$ cat src/rtl/dispatch_queue.sv
// Bundle dispatch queue: a DEPTH-entry FIFO of issue bundles whose head lanes are
// handed out to per-lane arithmetic / load-store ports and one shared branch port.
module dispatch_queue #(
  parameter int LANES  = 2,
  parameter int DEPTH  = 4,
  parameter int DATA_W = 16,
  parameter int OPC_W  = 7,
  parameter int WBA_W  = 5
) (
  input  logic                      clock_i,
  input  logic                      reset_i,
  input  logic                      flush_i,
  input  logic                      in_valid_i,
  output logic                      in_ready_o,
  input  logic [LANES-1:0]          in_en_i,
  input  logic [2*LANES-1:0]        in_type_i,
  input  logic [LANES-1:0]          in_isWb_i,
  input  logic [WBA_W*LANES-1:0]    in_wbAddr_i,
  input  logic [OPC_W*LANES-1:0]    in_opCode_i,
  input  logic [DATA_W*LANES-1:0]   in_pOperand_i,
  input  logic [DATA_W*LANES-1:0]   in_sOperand_i,
  input  logic [2*LANES-1:0]        in_opStat_i,
  output logic [LANES-1:0]          arith_valid_o,
  input  logic [LANES-1:0]          arith_ready_i,
  output logic [LANES-1:0]          arith_isWb_o,
  output logic [WBA_W*LANES-1:0]    arith_wbAddr_o,
  output logic [OPC_W*LANES-1:0]    arith_opCode_o,
  output logic [DATA_W*LANES-1:0]   arith_pOperand_o,
  output logic [DATA_W*LANES-1:0]   arith_sOperand_o,
  output logic [LANES-1:0]          ls_valid_o,
  input  logic [LANES-1:0]          ls_ready_i,
  output logic [LANES-1:0]          ls_isWb_o,
  output logic [WBA_W*LANES-1:0]    ls_wbAddr_o,
  output logic [OPC_W*LANES-1:0]    ls_opCode_o,
  output logic [DATA_W*LANES-1:0]   ls_pOperand_o,
  output logic [DATA_W*LANES-1:0]   ls_sOperand_o,
  output logic                      br_valid_o,
  input  logic                      br_ready_i,
  output logic [OPC_W-1:0]          br_opCode_o,
  output logic [DATA_W-1:0]         br_pOperand_o,
  output logic [DATA_W-1:0]         br_sOperand_o,
  output logic [1:0]                br_opStat_o,
  output logic [((LANES > 1) ? $clog2(LANES) : 1)-1:0] br_lane_o,
  output logic [$clog2(DEPTH):0]    count_o
);

  localparam int AW  = $clog2(DEPTH);
  localparam int CW  = AW + 1;
  localparam int BLW = (LANES > 1) ? $clog2(LANES) : 1;

  // Bundle storage; data is never reset, visibility is gated by the valids.
  logic [LANES-1:0]        need_mem [DEPTH];
  logic [2*LANES-1:0]      type_mem [DEPTH];
  logic [LANES-1:0]        wb_mem   [DEPTH];
  logic [WBA_W*LANES-1:0]  wba_mem  [DEPTH];
  logic [OPC_W*LANES-1:0]  opc_mem  [DEPTH];
  logic [DATA_W*LANES-1:0] pa_mem   [DEPTH];
  logic [DATA_W*LANES-1:0] sa_mem   [DEPTH];
  logic [2*LANES-1:0]      stat_mem [DEPTH];

  logic [AW-1:0]    wr_ptr, rd_ptr;
  logic [CW-1:0]    count_q;
  logic [LANES-1:0] done_q;

  logic             nonempty, push, pop;
  logic [LANES-1:0] in_need, pend, fire;
  logic [LANES-1:0] arith_v, ls_v;
  logic             br_v;
  logic [BLW-1:0]   br_sel;

  logic [LANES-1:0]        h_need, h_wb;
  logic [2*LANES-1:0]      h_type, h_stat;
  logic [WBA_W*LANES-1:0]  h_wba;
  logic [OPC_W*LANES-1:0]  h_opc;
  logic [DATA_W*LANES-1:0] h_pa, h_sa;

  assign nonempty   = (count_q != '0);
  assign in_ready_o = (count_q != CW'(DEPTH));
  assign push       = in_valid_i & in_ready_o & ~flush_i & ~reset_i;
  assign count_o    = count_q;

  assign h_need = need_mem[rd_ptr];
  assign h_type = type_mem[rd_ptr];
  assign h_wb   = wb_mem[rd_ptr];
  assign h_wba  = wba_mem[rd_ptr];
  assign h_opc  = opc_mem[rd_ptr];
  assign h_pa   = pa_mem[rd_ptr];
  assign h_sa   = sa_mem[rd_ptr];
  assign h_stat = stat_mem[rd_ptr];

  // Disabled and nop lanes are considered done the moment they are enqueued.
  always_comb begin
    in_need = '0;
    for (int l = 0; l < LANES; l++)
      in_need[l] = in_en_i[l] & (in_type_i[2*l +: 2] != 2'd3);
  end

  assign pend = h_need & ~done_q & {LANES{nonempty}};

  always_comb begin
    arith_v = '0;
    ls_v    = '0;
    br_v    = 1'b0;
    br_sel  = '0;
    fire    = '0;
    for (int l = 0; l < LANES; l++) begin
      if (h_type[2*l +: 2] == 2'd0) arith_v[l] = pend[l];
      if (h_type[2*l +: 2] == 2'd1) ls_v[l]    = pend[l];
      if (h_type[2*l +: 2] == 2'd2 && pend[l] && !br_v) begin
        br_v   = 1'b1;
        br_sel = BLW'(l);
      end
    end
    for (int l = 0; l < LANES; l++)
      fire[l] = (arith_v[l] & arith_ready_i[l]) | (ls_v[l] & ls_ready_i[l]) |
                (br_v & br_ready_i & (br_sel == BLW'(l)));
  end

  assign pop = nonempty & (&(done_q | fire | ~h_need));

  always_comb begin
    arith_isWb_o = '0; arith_wbAddr_o = '0; arith_opCode_o = '0;
    arith_pOperand_o = '0; arith_sOperand_o = '0;
    ls_isWb_o = '0; ls_wbAddr_o = '0; ls_opCode_o = '0;
    ls_pOperand_o = '0; ls_sOperand_o = '0;
    br_opCode_o = '0; br_pOperand_o = '0; br_sOperand_o = '0; br_opStat_o = '0;
    for (int l = 0; l < LANES; l++) begin
      if (arith_v[l]) begin
        arith_isWb_o[l]                      = h_wb[l];
        arith_wbAddr_o[l*WBA_W +: WBA_W]     = h_wba[l*WBA_W +: WBA_W];
        arith_opCode_o[l*OPC_W +: OPC_W]     = h_opc[l*OPC_W +: OPC_W];
        arith_pOperand_o[l*DATA_W +: DATA_W] = h_pa[l*DATA_W +: DATA_W];
        arith_sOperand_o[l*DATA_W +: DATA_W] = h_sa[l*DATA_W +: DATA_W];
      end
      if (ls_v[l]) begin
        ls_isWb_o[l]                      = h_wb[l];
        ls_wbAddr_o[l*WBA_W +: WBA_W]     = h_wba[l*WBA_W +: WBA_W];
        ls_opCode_o[l*OPC_W +: OPC_W]     = h_opc[l*OPC_W +: OPC_W];
        ls_pOperand_o[l*DATA_W +: DATA_W] = h_pa[l*DATA_W +: DATA_W];
        ls_sOperand_o[l*DATA_W +: DATA_W] = h_sa[l*DATA_W +: DATA_W];
      end
      if (br_v && br_sel == BLW'(l)) begin
        br_opCode_o   = h_opc[l*OPC_W +: OPC_W];
        br_pOperand_o = h_pa[l*DATA_W +: DATA_W];
        br_sOperand_o = h_sa[l*DATA_W +: DATA_W];
        br_opStat_o   = h_stat[2*l +: 2];
      end
    end
  end

  assign arith_valid_o = arith_v;
  assign ls_valid_o    = ls_v;
  assign br_valid_o    = br_v;
  assign br_lane_o     = br_sel;

  always_ff @(posedge clock_i) begin
    if (reset_i || flush_i) begin
      count_q <= '0;
      wr_ptr  <= '0;
      rd_ptr  <= '0;
      done_q  <= '0;
    end else begin
      if (push) wr_ptr <= wr_ptr + 1'b1;
      if (pop) begin
        rd_ptr <= rd_ptr + 1'b1;
        done_q <= '0;
      end else begin
        done_q <= done_q | fire;
      end
      count_q <= count_q + CW'(push) - CW'(pop);
    end
  end

  always_ff @(posedge clock_i) begin
    if (push) begin
      need_mem[wr_ptr] <= in_need;
      type_mem[wr_ptr] <= in_type_i;
      wb_mem[wr_ptr]   <= in_isWb_i;
      wba_mem[wr_ptr]  <= in_wbAddr_i;
      opc_mem[wr_ptr]  <= in_opCode_i;
      pa_mem[wr_ptr]   <= in_pOperand_i;
      sa_mem[wr_ptr]   <= in_sOperand_i;
      stat_mem[wr_ptr] <= in_opStat_i;
    end
  end

endmodule

$ cat config.mk
export PLATFORM = ihp-sg13g2
export DESIGN_NAME = dispatch_queue
export DESIGN_NICKNAME = d
export VERILOG_FILES = /design/src/rtl/dispatch_queue.sv
export SDC_FILE = /design/constraint.sdc
export NUM_CORES = 1
export LEC_CHECK = 0
export BUFFER_PORTS_ARGS = -buffer_cell sg13g2_buf_2
export CAP_MARGIN = 5
export CELL_PAD_IN_SITES_DETAIL_PLACEMENT = 1
export CELL_PAD_IN_SITES_GLOBAL_PLACEMENT = 2
export CORE_MARGIN = 20
export CORE_UTILIZATION = 30
export DETAILED_ROUTE_END_ITERATION = 7
export GPL_ROUTABILITY_DRIVEN = 0
export PLACE_DENSITY_LB_ADDON = 0.3
export SLEW_MARGIN = 5
export SYNTH_ARGS = -nofsm -noshare
export SYNTH_HDL_FRONTEND = slang
export SYNTH_SLANG_ARGS = --single-unit
export TNS_END_PERCENT = 50
$ cat constraint.sdc
create_clock -name clock_i -period 1.57 [get_ports clock_i]
set_input_delay 0.314 -clock clock_i [delete_from_list [all_inputs] [get_ports clock_i]]
set_output_delay 0.314 -clock clock_i [all_outputs]
set_load 0.02 [all_outputs]
==> impl_metrics.tcl <==
set metrics [dict create \
    diodes 0 \
    antenna_found_initial 1 \
    crit_path_max_fanout 8 \
    ir_drop_mv 11.3 \
    fin_skew_ps 6.19 \
    initial_core_util 0.303 \
    synth_seq_cells 411 \
    hp-class "input port to flop" \
    drv_fanout 0 \
    cap_violations 0 \
    wl_metal3_microns 39800 \
    power.density_nw_per_um2 533 \
    drc 0 \
    area_growth_pct 40.0 \
    grt_pass1_vias 15500 \
    metal2Wirelength_microns 49100 \
    worstHoldStart "in_wbAddr_i[6]" \
    num_rows 91 \
    drive_gt1_frac 0.261 \
    power_frac_seq 0.574 \
    clock_path_buffers 3 \
    drtAntennaViolNets 0 \
    holdPathStages 2 \
    grt-ovfl-total 0 \
    hold_viol 0 \
    setup.worst_path.start_class "flop" \
    rsz0062_at_grt "yes" \
    worstReg2RegEnd "count_o[1]" \
    swShare 0.165 \
    preCtsSetupSlack_ps -342 \
    core_sq_um 119000 \
    ys_warn_count 1 \
    crit_type "flop to output pin" \
    relSlewSlack 0.868 \
    combPwrFrac 0.080 \
    worstPathArrival_ps 1680 \
    rrSetupSlack_ps -290 \
    drt-initial-drc-count 386 \
    wirelength_microns 89300 \
    stdcell_area_sq_um 50500 \
    setup_viol 236 \
    die_width_microns 387 \
    switchingPower_uw 4430 \
    fill_cells 7501 \
    cts_hold_buffers 0 \
    cts.clk_slew.worst_paths_ps 30 \
    synth_area_sq_um 36100 \
    reg2reg_depth 13 \
    ys_seq_area_frac 0.558 \
    p_int_uw 22500 \
    tap_cells 0 \
    wl_metal4_microns 398 \
    grt_max_degree 9 \
    setup_ws_ps -427 \
    vias 13300 \
    nets 2528 \
    ios 340 \
    violations "negative setup slack" \
    placed_area_sq_um 44700 \
    track_usage 0.0761 \
    critPathCaptureType "output pin" \
    regArea_sq_um 20100 \
    syn_area_per_cell_sq_um 25.7 \
    root_buffer "buf_16" \
    clock-sinks 411 \
    fmax_mhz 501 \
    p_clk_frac 0.346 \
    port_buffers 339 \
    worst_pin_slew_ps 331 \
    via_per_inst 5.50 \
    status "finished, violations left" \
    period_share 1.27 \
    syn-instance-count 1402 \
    leakagePower_uw 4.57 \
    grt_first_pass_wirelength_microns 128000 \
    first_pass_iters 4 \
    min_period_ps 2000 \
    slew_violations 0 \
    die_h_microns 387 \
    ctsHtreeMaxLevel 3 \
    die-area_sq_um 150000 \
    whs_endpoint "wba_mem[2][6]" \
    yosysUniqueCellTypes 34 \
    clkLatencyLatePin_ps 290 \
    cts_made_buffers 61 \
    wl_per_cell_microns 36.9 \
    multi_input_area_sq_um 14600 \
    hpwl_microns 70200 \
    cp.required_ps 1260 \
    tritoncts "built" \
]
## worst max-delay path by stage
stage               startpoint                    to  slack [ps]  cells past startpoint
global route              flop   arith_pOperand_o[4]        -610                      9
global placement          flop  arith_pOperand_o[13]        -320                     10
detailed placement        flop     arith_opCode_o[0]        -340                     10
finish                    flop   arith_pOperand_o[0]        -430                      9
floorplan                 flop        br_opCode_o[0]         -40                      6
CTS                       flop   arith_pOperand_o[0]        -510                      9
## logic make-up (layout without fill, tap and decap cells)
kind of cell           count (synthesis)  count (layout)  share of synthesized area
XOR/XNOR                               2               2                   0.000805
AO/OA/AOI/OAI                         66              66                     0.0216
flip-flops                           411             411                      0.558
multiplexers                         502             502                      0.307
other                                  1             411                   0.000201
buffers and inverters                127             737                     0.0391
AND/OR/NAND/NOR                      293             293                     0.0736
## cell type report
class                      count  area share
sequential                   411       0.399
multi-input combinational    863       0.290
timing repair buffer         662       0.192
clock buffer                  66      0.0593
tie                          411      0.0590
inverter                       9    0.000970
## flip-flops by register name (all words and copies together), names as in the netlist, named ones only
name,count
sa_mem,128
need_mem,8
type_mem,16
done_q,2
stat_mem,16
count_o,3
opc_mem,56
wr_ptr,2
wb_mem,8
pa_mem,128
wba_mem,40
rd_ptr,2
## cells in the mapped netlist, drive strengths merged
cell type | instances | area [sq um]
nand2 | 19 | 142
a21o | 41 | 521
or4 | 2 | 29.0
inv | 9 | 49.0
nand3b | 2 | 25.4
or3 | 2 | 25.4
nor2b | 6 | 54.4
o21ai | 12 | 109
mux2 | 404 | 7330
and3 | 1 | 12.7
tiehi | 1 | 7.26
nor2 | 20 | 152
and2 | 225 | 2040
nor3 | 7 | 78.0
xnor2 | 2 | 29.0
nand3 | 3 | 27.2
a21oi | 4 | 41.7
nor4 | 2 | 32.7
a22oi | 6 | 65.1
buf | 118 | 1360
or2 | 1 | 9.07
a221oi | 3 | 43.5
dfrbpq | 411 | 20100
nand2b | 3 | 27.2
mux4 | 98 | 3730
## per-layer routing
layer   up-vias  share of wire  track usage
Metal1     7080              -            -
Metal5        -        0.00016            0
Metal4        2         0.0045            0
Metal3       49           0.45        0.126
Metal2     6180           0.55        0.183
## worst max-delay path, stage by stage (launching register included)
cell and delay, ps:
dfrbpq_2 200, buf_8 90, mux4_1 270, nor3_2 150
buf_2 120, nor2b_2 140, buf_8 140, buf_8 90
and2_1 90, buf_2 100
## power by group through the flow
stage               clock network, uW  logic [uW]  registers [uW]
finish                           9320        2150           15400
global route                     9820        2370           15500
CTS                              9470        2140           15400
detailed placement                  0        2070           15600
global placement                    0        2040           15500
floorplan                           0        1290           15400
## layout by cell type (no fill, tap or decap), types with 3 or more instances in the layout
master,instances
nand2_1,17
a21oi_1,3
nor2b_2,4
mux4_1,98
a21o_1,41
nor2_2,4
buf_16,101
and2_2,23
nor3_2,5
mux2_1,404
buf_8,172
nand3_1,3
a221oi_1,3
buf_4,37
dfrbpq_1,409
buf_1,139
and2_1,202
a22oi_1,6
nand2b_1,3
tiehi,411
o21ai_1,12
buf_2,279
nor2_1,16
inv_1,9
## timing repair
action,CTS,global route
endpoints found under the hold margin,0,0
setup buffers,23,10
setup endpoints to repair,317,352
resized for setup,140,88
pin swaps,6,8
## per-stage QoR
stage	cells	hold slack, ps	TNS (ps)	power, uW	util
2_1_floorplan	1812	262	-1590	16700	-
3_3_place_gp	2325	308	-59440	17600	0.375
3_5_place_dp	2325	309	-64650	17600	0.375
4_1_cts	2413	166	-104160	27100	0.414
5_1_grt	2422	167	-128740	27700	0.424
6_report	2422	239	-87250	26900	0.424
Note: power is estimated with default switching activity, not from simulation.
